**src/rtl/pipe_hazard_ctrl.sv**
```systemverilog
// Pipeline hazard controller: stall/flush generation for load-use, branch, jump, multiply/divide and halt.
// Optional statistics counters are enabled with the HAZARD_STATS_EN macro.
module pipe_hazard_ctrl #(
    parameter int unsigned MD_LAT = 4
) (
    input  logic       clk,
    input  logic       rst_n,
    input  logic [4:0] id_rs,
    input  logic [4:0] id_rt,
    input  logic       id_uses_rs,
    input  logic       id_uses_rt,
    input  logic       id_jump,
    input  logic [4:0] ex_rd_w,
    input  logic       ex_regfile_w_en,
    input  logic       ex_is_load,
    input  logic       ex_branch_taken,
    input  logic       ex_md_start,
    input  logic       mem_wait,
    input  logic       wb_halt,
    output logic       pc_en,
    output logic       en_ps1,
    output logic       en_ps2,
    output logic       en_ps3,
    output logic       en_ps4,
    output logic       clear_ps1,
    output logic       clear_ps2,
    output logic       clear_ps3,
    output logic       clear_ps4,
    output logic       md_done,
    output logic       halted
`ifdef HAZARD_STATS_EN
    ,
    output logic [31:0] stall_cycles,
    output logic [31:0] flush_count
`endif
);

    typedef enum logic [1:0] {RUN, MDWAIT, HALTED} state_t;

    localparam logic [3:0] MD_LOAD = 4'(MD_LAT - 1);

    state_t     state, state_nx;
    logic [3:0] md_cnt, md_cnt_nx;
    logic       md_resume, md_resume_nx;
    logic       load_use;
    logic       md_start_eff;

    assign load_use = ex_is_load & ex_regfile_w_en & (ex_rd_w != 5'd0) &
                      ((id_uses_rs & (id_rs == ex_rd_w)) | (id_uses_rt & (id_rt == ex_rd_w)));

    // The MD instruction is still in EX on the first cycle after MDWAIT; do not restart it.
    assign md_start_eff = ex_md_start & ~md_resume;

    always_ff @(posedge clk) begin
        if (!rst_n) begin
            state     <= RUN;
            md_cnt    <= '0;
            md_resume <= 1'b0;
        end else begin
            state     <= state_nx;
            md_cnt    <= md_cnt_nx;
            md_resume <= md_resume_nx;
        end
    end

    always_comb begin
        state_nx     = state;
        md_cnt_nx    = md_cnt;
        md_resume_nx = md_resume;
        case (state)
            RUN: begin
                if (!mem_wait) begin
                    md_resume_nx = 1'b0;
                    if (md_start_eff) begin
                        state_nx  = MDWAIT;
                        md_cnt_nx = MD_LOAD;
                    end
                end
            end
            MDWAIT: begin
                if (!mem_wait) begin
                    if (md_cnt == 4'd1) begin
                        state_nx     = RUN;
                        md_cnt_nx    = '0;
                        md_resume_nx = 1'b1;
                    end else begin
                        md_cnt_nx = md_cnt - 4'd1;
                    end
                end
            end
            HALTED: ;
            default: state_nx = RUN;
        endcase
        if (wb_halt) state_nx = HALTED;
    end

    always_comb begin
        pc_en     = 1'b1;
        en_ps1    = 1'b1;
        en_ps2    = 1'b1;
        en_ps3    = 1'b1;
        en_ps4    = 1'b1;
        clear_ps1 = 1'b0;
        clear_ps2 = 1'b0;
        clear_ps3 = 1'b0;
        clear_ps4 = 1'b0;
        md_done   = 1'b0;
        if (!rst_n) begin
            pc_en     = 1'b0;
            en_ps1    = 1'b0;
            en_ps2    = 1'b0;
            en_ps3    = 1'b0;
            en_ps4    = 1'b0;
            clear_ps1 = 1'b1;
            clear_ps2 = 1'b1;
            clear_ps3 = 1'b1;
            clear_ps4 = 1'b1;
        end else if (state == HALTED || mem_wait) begin
            pc_en  = 1'b0;
            en_ps1 = 1'b0;
            en_ps2 = 1'b0;
            en_ps3 = 1'b0;
            en_ps4 = 1'b0;
        end else if (state == MDWAIT || (state == RUN && md_start_eff)) begin
            pc_en     = 1'b0;
            en_ps1    = 1'b0;
            en_ps2    = 1'b0;
            en_ps3    = 1'b0;
            clear_ps3 = 1'b1;
            md_done   = (state == MDWAIT) && (md_cnt == 4'd1);
        end else if (ex_branch_taken) begin
            clear_ps1 = 1'b1;
            clear_ps2 = 1'b1;
        end else if (load_use) begin
            pc_en     = 1'b0;
            en_ps1    = 1'b0;
            clear_ps2 = 1'b1;
        end else if (id_jump) begin
            clear_ps1 = 1'b1;
        end
    end

    assign halted = (state == HALTED);

`ifdef HAZARD_STATS_EN
    always_ff @(posedge clk) begin
        if (!rst_n) begin
            stall_cycles <= '0;
            flush_count  <= '0;
        end else begin
            if (!pc_en && state != HALTED && stall_cycles != '1)
                stall_cycles <= stall_cycles + 32'd1;
            if (clear_ps1 && flush_count != '1)
                flush_count <= flush_count + 32'd1;
        end
    end
`endif

endmodule
```
**config.mk**
```make
export PLATFORM = ihp-sg13g2
export DESIGN_NAME = pipe_hazard_ctrl
export DESIGN_NICKNAME = d
export VERILOG_FILES = /design/src/rtl/pipe_hazard_ctrl.sv
export SDC_FILE = /design/constraint.sdc
export NUM_CORES = 1
export LEC_CHECK = 0
export ABC_AREA = 0
export BUFFER_PORTS_ARGS = -buffer_cell sg13g2_buf_2
export CAP_MARGIN = 20
export CELL_PAD_IN_SITES_DETAIL_PLACEMENT = 1
export CELL_PAD_IN_SITES_GLOBAL_PLACEMENT = 1
export CORE_AREA = 20 20 83 86
export CTS_BUF_LIST = sg13g2_buf_8
export DETAILED_ROUTE_END_ITERATION = 12
export DIE_AREA = 0 0 103 106
export HOLD_SLACK_MARGIN = 0.12
export PLACE_DENSITY_LB_ADDON = 0.1
export RECOVER_POWER = 25
export SYNTH_ARGS = -nofsm -noshare
export SYNTH_HDL_FRONTEND = slang
export SYNTH_SLANG_ARGS = --single-unit
```
**constraint.sdc**
```tcl
create_clock -name clk -period 1 [get_ports clk]
set_input_delay 0.05 -clock clk [delete_from_list [all_inputs] [get_ports clk]]
set_output_delay 0.05 -clock clk [all_outputs]
set_load 0.05 [all_outputs]
```
==> results.py, run 1 <==
metrics = {
    "hold_path": {
        "holdPathStages": 3,
        "holdPathEnd": "md_resume",
        "hold_class": "input port to flip-flop",
        "min-delay-start": "mem_wait",
    },
    "place": {
        "dp.cells": 129,
        "pre_cts_slack_ps": -9.73,
        "hpwl_mm": 2.54,
        "io_buffer_count": 36,
        "gp_congestion": 0.566,
        "dpl_cell_area_mm2": 0.00150,
    },
    "timing": {
        "final_min_period_over_clock_period_pct": 95.3,
        "timing.hold.ws_ps": 196,
        "rsz0062_at_grt": "no",
        "worst_pin_slew_ps": 222,
        "drv_fanout": 0,
        "setup_viol": 0,
        "drv_slew": 0,
        "fin_crit_ps": 953,
        "fmax_ghz": 1.05,
        "skew_ps": 2.24,
        "finalHoldViolCount": 0,
        "layout_setup_ws_ps": 46.6,
        "slew_headroom_pct": 91.1,
    },
    "clocking": {
        "clk_latency_ps": 120,
        "cts_tree": "done",
        "htree_levels": 1,
        "clock-sinks": 7,
        "cts_buffers": 3,
        "root_buffer": "buf_8",
        "clkTransAtPathRegs_ps": 20,
        "clockBufferDepth": 2,
    },
    "die": {
        "nWellTaps": 0,
        "rows": 16,
        "coreArea_mm2": 0.00377,
        "io_pins": 37,
        "initial_core_util_pct": 28.6,
        "die_w_um": 103,
        "die_y_um": 106,
        "die-area_mm2": 0.0109,
    },
    "synth": {
        "syn_area_mm2": 0.00108,
        "yosys_warnings": 1,
        "avgSynthCellArea_um2": 13.1,
        "synth_area_leaders": "dfrbpq_1 32%, xor2_1 11%, o21ai_1 7.6%",
        "yosys.area.top_type_share_pct": 31.8,
        "ys_types": 25,
        "synthCells": 82,
        "yosysTopAreaCell": "dfrbpq_1",
        "ys_seq_area_share_pct": 31.8,
        "ys_ff_latch": 7,
    },
    "finish": {
        "drive_gt1_share_pct": 38.3,
        "area_growth_pct": 60.3,
        "n_antenna_cell": 0,
        "final_cell_mix": "33 x buf_2, 15 x buf_1, 9 x inv_1, 9 x o21ai_1, 8 x xor2_1",
        "stdcell_area_mm2": 0.00173,
        "layout.nets": 168,
        "fin_util_pct": 45.8,
        "final_cells": 141,
        "final_common_cell": "buf_2",
    },
    "setup_path": {
        "r2r_end": "md_cnt[0]",
        "rr_worst_depth": 5,
        "r2r-start": "md_resume",
        "crit_path_end_kind": "output port",
        "rrSetupSlack_ps": 150,
        "cp.required_ps": 950,
        "cp_max_fo": 6,
        "critPathKind": "flip-flop to output port",
        "arrival_ps": 900,
        "start_kind": "flip-flop",
    },
    "detailed_routing": {
        "wl_metal2_mm": 1.75,
        "drc": 0,
        "first_pass_iters": 3,
        "top_layer_used": "Metal4",
        "viasPerCell": 5.16,
        "ant_nets": 0,
        "wl_per_cell_um": 22.7,
        "dr_wl_metal3_mm": 1.43,
        "drtIter0Drc": 25,
        "wl_metal4_um": 14,
        "via_count": 728,
        "drt_wl_total_mm": 3.20,
    },
    "grt": {
        "grt-ovfl-total": 0,
        "grtUsageTotal_pct": 4.10,
        "antenna_found_initial": 0,
        "grt_pass1_vias": 795,
        "grt_first_pass_wirelength_mm": 4.81,
        "grt_max_degree": 9,
    },
    "pwr": {
        "leakage_nw": 121,
        "ir_drop_v": 0.00158,
        "swShare_pct": 22.8,
        "p_per_area_mw_per_mm2": 537,
        "switchingPower_mw": 0.211,
        "power_frac_comb_pct": 23.1,
        "pwr-share-seq_pct": 43.5,
        "internal_power_mw": 0.716,
        "p_clk_share_pct": 33.5,
    },
    "outcome": {
        "status": "completed",
    },
    "run": {
        "maxCapViolCount": 0,
    },
}
metal layers:
layer / vias up / GRT usage, %
Metal1: 397 / -
Metal3: 4 / 6.52
Metal2: 327 / 10.5
Metal4: 0 / 0
Metal5: - / 0
cells in the mapped netlist (all sizes together):
master and n:
a21o 1, inv 9, xnor2 2, nor3 6, or3 1, nand2 3, buf 3, xor2 8
nor2b 4, nand3 2, nor2 6, and2 4, a22oi 2, a21oi 3, nor4 6, nand3b 1
o21ai 9, dfrbpq 7, a221oi 2, tiehi 1, nand2b 2
power by group through the flow:
stage | sequential [mW] | clock [mW] | combinational, mW
2_1_floorplan | 0.401 | 0 | 0.113
3_3_place_gp | 0.403 | 0 | 0.188
3_5_place_dp | 0.403 | 0 | 0.190
4_1_cts | 0.401 | 0.315 | 0.206
5_1_grt | 0.404 | 0.332 | 0.231
6_report | 0.403 | 0.310 | 0.214
registers in the layout (all words and copies together) (netlist names):
name	count
md_cnt	4
state	2
md_resume	1
logic make-up (layout without fill, tap and decap cells):
logic type             Yosys count  in the layout  synth area share (%)
AO/OA/AOI/OAI                   17             17                  16.0
XOR/XNOR                        10             10                  13.5
buffers and inverters           12             65                  6.73
flip-flops                       7              7                  31.8
other                            1              7                 0.673
AND/OR/NAND/NOR                 35             35                  31.3
critical path, cell delays in order, from the launching register on:
cell	delay [ps]
dfrbpq_2	210
nor3_2	100
o21ai_1	80
buf_2	100
buf_1	80
nor2_2	60
buf_2	150
metrics by stage:
step	power [mW]	TNS [ps]
final	0.927	0
after floorplan	0.514	-8.82
after global routing	0.967	0
after detailed placement	0.593	-9.73
after CTS	0.923	0
after global placement	0.591	0
final cells by class:
cell class / instances / area (um2)
multi-input combinational: 62 / 713
clock buffer: 3 / 70.8
sequential: 7 / 348
clock inverter: 1 / 5.44
timing repair buffer: 52 / 488
inverter: 9 / 50.8
tie: 7 / 50.8
fill: 301 / 2050
worst max path at each step:
stage | start | slack, ps | end | cells past startpoint
final | state[0] | 50 | pc_en | 6
after global routing | md_resume | 0.2 | clear_ps1 | 7
after CTS | ex_rd_w[0] | 8 | clear_ps2 | 7
after detailed placement | ex_rd_w[0] | -10 | clear_ps2 | 7
after global placement | ex_rd_w[0] | 20 | clear_ps2 | 7
after floorplan | state[0] | -9 | clear_ps1 | 5
what timing repair did:
action,4_1_cts,5_1_grt
resized for setup,6,6
hold endpoints to repair,2,0
setup endpoints to repair,3,7
setup buffers,2,4
hold buffers,2,0
pin swaps,1,4
No activity file was read; power rests on OpenSTA's default activity.
==> inputs of run 2 (changes only) <==
--- a/constraint.sdc
+++ b/constraint.sdc
@@ -3,2 +3,2 @@
 set_output_delay 0.05 -clock clk [all_outputs]
-set_load 0.05 [all_outputs]
+set_load 0.005 [all_outputs]
==> results.py, run 2 (synthesis results as in run 1) <==
metrics = {
    "hold_path": {
        "hold_class": "input port to flip-flop",
    },
    "clocking": {
        "clk_latency_ps": 120,
        "cts_tree": "done",
        "htree_levels": 1,
        "root_buffer": "buf_8",
        "clock-sinks": 7,
        "clockBufferDepth": 2,
        "clkTransAtPathRegs_ps": 20,
        "cts_buffers": 3,
    },
    "detailed_routing": {
        "drc": 0,
        "via_count": 729,
        "ant_nets": 0,
        "wl_per_cell_um": 23.4,
        "wl_metal4_um": 47,
        "dr_wl_metal3_mm": 1.36,
        "viasPerCell": 5.21,
        "drt_wl_total_mm": 3.28,
        "wl_metal2_mm": 1.87,
        "drtIter0Drc": 14,
        "first_pass_iters": 4,
    },
    "grt": {
        "grtUsageTotal_pct": 4.05,
        "grt-ovfl-total": 0,
        "grt_max_degree": 9,
        "grt_pass1_vias": 733,
        "grt_first_pass_wirelength_mm": 4.70,
        "antenna_found_initial": 0,
    },
    "setup_path": {
        "endpoint": "clear_ps3",
        "arrival_ps": 890,
        "crit_path_end_kind": "output port",
        "cp_max_fo": 6,
        "startpoint": "md_resume",
        "slowest_delay_ps": 270,
        "critPathKind": "flip-flop to output port",
        "crit_chain": "nor2b_2 -> o21ai_1 -> buf_1 -> nand2_1 -> buf_2",
        "crit_slowest_cell": "o21ai_1",
        "cp.required_ps": 950,
        "r2r-start": "md_resume",
        "rr_worst_depth": 5,
        "r2r_end": "md_cnt[2]",
        "cp.depth": 5,
        "cp_top_family": "compound AO/OA/AOI/OAI gates",
        "start_kind": "flip-flop",
        "rrSetupSlack_ps": 80,
        "cp_num_buf_inv": 2,
    },
    "timing": {
        "fin_crit_ps": 943,
        "finalHoldViolCount": 0,
        "rsz0062_at_grt": "yes",
        "final_min_period_over_clock_period_pct": 94.3,
        "worst_pin_slew_ps": 304,
        "slew_headroom_pct": 87.9,
        "setup_viol": 0,
        "fmax_ghz": 1.06,
        "drv_slew": 0,
        "drv_fanout": 0,
        "skew_ps": 1.38,
        "layout_setup_ws_ps": 56.6,
    },
    "outcome": {
        "status": "completed",
    },
    "pwr": {
        "p_per_area_mw_per_mm2": 520,
        "p_total_mw": 0.878,
        "ir_drop_v": 0.000916,
        "leakage_nw": 124,
    },
    "finish": {
        "final_cell_mix": "34 x buf_2, 12 x buf_1, 10 x inv_1",
        "n_antenna_cell": 0,
        "registers.top_by_ff_count": "md_cnt",
        "drive_gt1_share_pct": 33.6,
        "area_growth_pct": 56.6,
        "final_cells": 140,
        "layout.area.seq_um2": 347,
        "fill_cells": 299,
        "largest_reg_flops": 4,
        "multiInputGateArea_um2": 666,
        "stdcell_area_mm2": 0.00169,
        "layout.nets": 167,
        "final_common_cell": "buf_2",
        "biggestRegsByFlops": "md_cnt: 4 flops, state: 2 flops, md_resume: 1 flops",
    },
    "die": {
        "rows": 16,
        "nWellTaps": 0,
        "coreArea_mm2": 0.00377,
        "die-area_mm2": 0.0109,
        "die_y_um": 106,
        "initial_core_util_pct": 28.6,
        "io_pins": 37,
        "die_w_um": 103,
    },
    "place": {
        "gp_congestion": 0.550,
        "dp.cells": 129,
        "dpl_cell_area_mm2": 0.00148,
        "io_buffer_count": 36,
        "pre_cts_slack_ps": 53.3,
        "hpwl_mm": 2.64,
    },
    "run": {
        "maxCapViolCount": 0,
    },
}
[run 2: worst min path at each step]
stage	from	endpoint	slack (ps)	depth (start not counted)
after global routing	mem_wait	md_resume	220	3
after CTS	mem_wait	md_resume	190	3
final	mem_wait	md_resume	190	3
after floorplan	wb_halt	state[0]	110	1
after global placement	wb_halt	state[0]	190	2
after detailed placement	wb_halt	state[0]	190	2
[run 2: per-layer routing]
metal	global-route usage (%)	up-vias	share of wire, %
Metal5	0	-	0
Metal4	0	0	1.4
Metal3	5.86	10	41
Metal2	11.1	324	57
Metal1	-	395	-
[run 2: where the power goes]
part	internal (mW)	total, mW	switching (mW)
registers	0.393	0.400	0.00661
logic	0.0942	0.173	0.0783
clock network	0.223	0.306	0.0827
[run 2: cell type report]
type	instances	share of cell area, %
clock buffer	3	4.19
sequential	7	20.5
tie	7	3.01
multi-input combinational	62	39.5
timing repair buffer	51	29.6
inverter	9	2.90
clock inverter	1	0.323
[run 2: through the flow]
stage               setup TNS, ps  util [%]  hold WS [ps]
finish                          0      44.7           192
global route                -4.56      44.7           218
CTS                             0      42.2           192
detailed placement              0      39.3           193
global placement                0      39.3           194
floorplan                       0         -           111
[run 2: what timing repair did]
| item | CTS | global route |
|---|---|---|
| endpoints found under the setup margin | 2 | 8 |
| pin swaps | 0 | 11 |
| resized for setup | 1 | 8 |
| hold buffers | 2 | 0 |
| hold endpoints to repair | 2 | 0 |
| setup buffers | 0 | 5 |
[run 2: worst min-delay path, cell delays in order]
cell and delay, ps:
buf_2 80, nor3_1 90, nor3_1 60
==> inputs of run 3 (changes only) <==
- clock period: 1 -> 0.94 ns (I/O delays scaled with it)
==> results.py, run 3 (synthesis results as in run 1) <==
metrics = {
    "outcome": {
        "status": "completed",
    },
    "detailed_routing": {
        "dr_wl_metal3_mm": 1.42,
        "ant_nets": 0,
        "drc": 0,
        "via_count": 733,
        "wl_metal4_um": 20,
        "drtIter0Drc": 23,
        "wl_per_cell_um": 22.4,
        "wl_metal2_mm": 1.77,
        "first_pass_iters": 4,
        "viasPerCell": 5.13,
        "drt_wl_total_mm": 3.20,
    },
    "pwr": {
        "leakage_nw": 122,
        "swShare_pct": 20.1,
        "internal_power_mw": 0.752,
        "p_total_mw": 0.942,
        "p_clk_share_pct": 35.3,
        "ir_drop_v": 0.000943,
        "pwr-share-seq_pct": 45.3,
        "power_frac_comb_pct": 19.3,
        "switchingPower_mw": 0.189,
        "p_per_area_mw_per_mm2": 554,
    },
    "die": {
        "rows": 16,
        "die_w_um": 103,
        "initial_core_util_pct": 28.6,
        "nWellTaps": 0,
        "coreArea_mm2": 0.00377,
        "die_y_um": 106,
        "die-area_mm2": 0.0109,
        "io_pins": 37,
    },
    "place": {
        "gp_congestion": 0.564,
        "hpwl_mm": 2.61,
        "dp.cells": 131,
        "pre_cts_slack_ps": 17.3,
        "dpl_cell_area_mm2": 0.00150,
        "io_buffer_count": 36,
    },
    "finish": {
        "fill_cells": 304,
        "final_cells": 143,
        "registers.top_by_ff_count": "md_cnt",
        "n_antenna_cell": 0,
        "largest_reg_flops": 4,
        "stdcell_area_mm2": 0.00170,
        "drive_gt1_share_pct": 35.7,
        "final_common_cell": "buf_2",
        "layout.nets": 170,
        "final_cell_mix": "36 x buf_2, 16 x buf_1, 9 x inv_1, 9 x o21ai_1, 8 x xor2_1",
        "area_growth_pct": 57.7,
        "biggestRegsByFlops": "md_cnt: 4 flops, state: 2 flops, md_resume: 1 flops",
    },
    "clocking": {
        "htree_levels": 1,
        "clock-sinks": 7,
        "clockBufferDepth": 2,
        "clkTransAtPathRegs_ps": 20,
        "cts_tree": "done",
        "clk_latency_ps": 120,
        "cts_buffers": 3,
        "root_buffer": "buf_8",
    },
    "grt": {
        "grt_pass1_vias": 797,
        "antenna_found_initial": 0,
        "grtUsageTotal_pct": 4.07,
        "grt_first_pass_wirelength_mm": 4.76,
        "grt-ovfl-total": 0,
        "grt_max_degree": 9,
    },
    "hold_path": {
        "hold_class": "input port to flip-flop",
    },
    "timing": {
        "finalHoldViolCount": 0,
        "slew_headroom_pct": 93.5,
        "timing.hold.ws_ps": 189,
        "drv_fanout": 0,
        "final_min_period_over_clock_period_pct": 97.0,
        "fmax_ghz": 1.10,
        "layout_setup_ws_ps": 27.9,
        "skew_ps": 1.86,
        "setup_viol": 0,
        "fin_crit_ps": 912,
        "drv_slew": 0,
        "worst_pin_slew_ps": 164,
        "rsz0062_at_grt": "yes",
    },
    "setup_path": {
        "critPathKind": "flip-flop to output port",
        "cp.required_ps": 890,
        "start_kind": "flip-flop",
        "arrival_ps": 870,
        "crit_path_end_kind": "output port",
        "cp_max_fo": 3,
    },
    "run": {
        "maxCapViolCount": 0,
    },
}
[run 3: final timing paths]
kind	start	endpoint	slack, ps	cells past startpoint
max	md_resume	clear_ps2	30	6
max reg2reg	md_cnt[0]	state[0]	50	7
min	mem_wait	md_resume	190	3
min reg2reg	md_cnt[3]	md_cnt[3]	330	2
[run 3: routing by layer]
layer	share of wire (%)	vias up	GRT usage, %
Metal5	0	-	0
Metal4	0.62	0	0
Metal3	44	8	6.52
Metal2	55	321	10.3
Metal1	-	404	-
[run 3: worst max-delay path, cell delays in order, from the launching register on]
cell	delay, ps
dfrbpq_2	180
nor2b_2	80
nor3_2	50
o21ai_1	160
inv_1	80
a21o_1	110
buf_2	80
[run 3: per-stage QoR]
stage,utilization [%],TNS [ps]
5_1_grt,45.0,-122
6_report,45.0,0
3_3_place_gp,39.7,0
2_1_floorplan,-,0
3_5_place_dp,39.7,0
4_1_cts,43.2,0
[run 3: final cells by class]
type                            instances  area, um2  area share [%]
Multi-Input combinational cell         62        699            41.1
Clock buffer                            3       70.8            4.16
Clock inverter                          1       5.44           0.320
Tie cell                                7       50.8            2.99
Sequential cell                         7        348            20.5
Inverter                                9       50.8            2.99
Timing Repair Buffer                   54        475            28.0
[run 3: what timing repair did]
item,4_1_cts,5_1_grt
hold buffers,2,0
endpoints found under the hold margin,2,0
setup buffers,1,5
endpoints found under the setup margin,3,9
pin swaps,0,6
gates resized for setup,4,7
[run 3: power groups by stage]
stage               clock, mW  combinational (mW)  sequential (mW)
finish                  0.333               0.182            0.427
global route            0.354               0.201            0.428
CTS                     0.339               0.173            0.425
detailed placement          0               0.165            0.427
global placement            0               0.162            0.427
floorplan                   0              0.0792            0.427
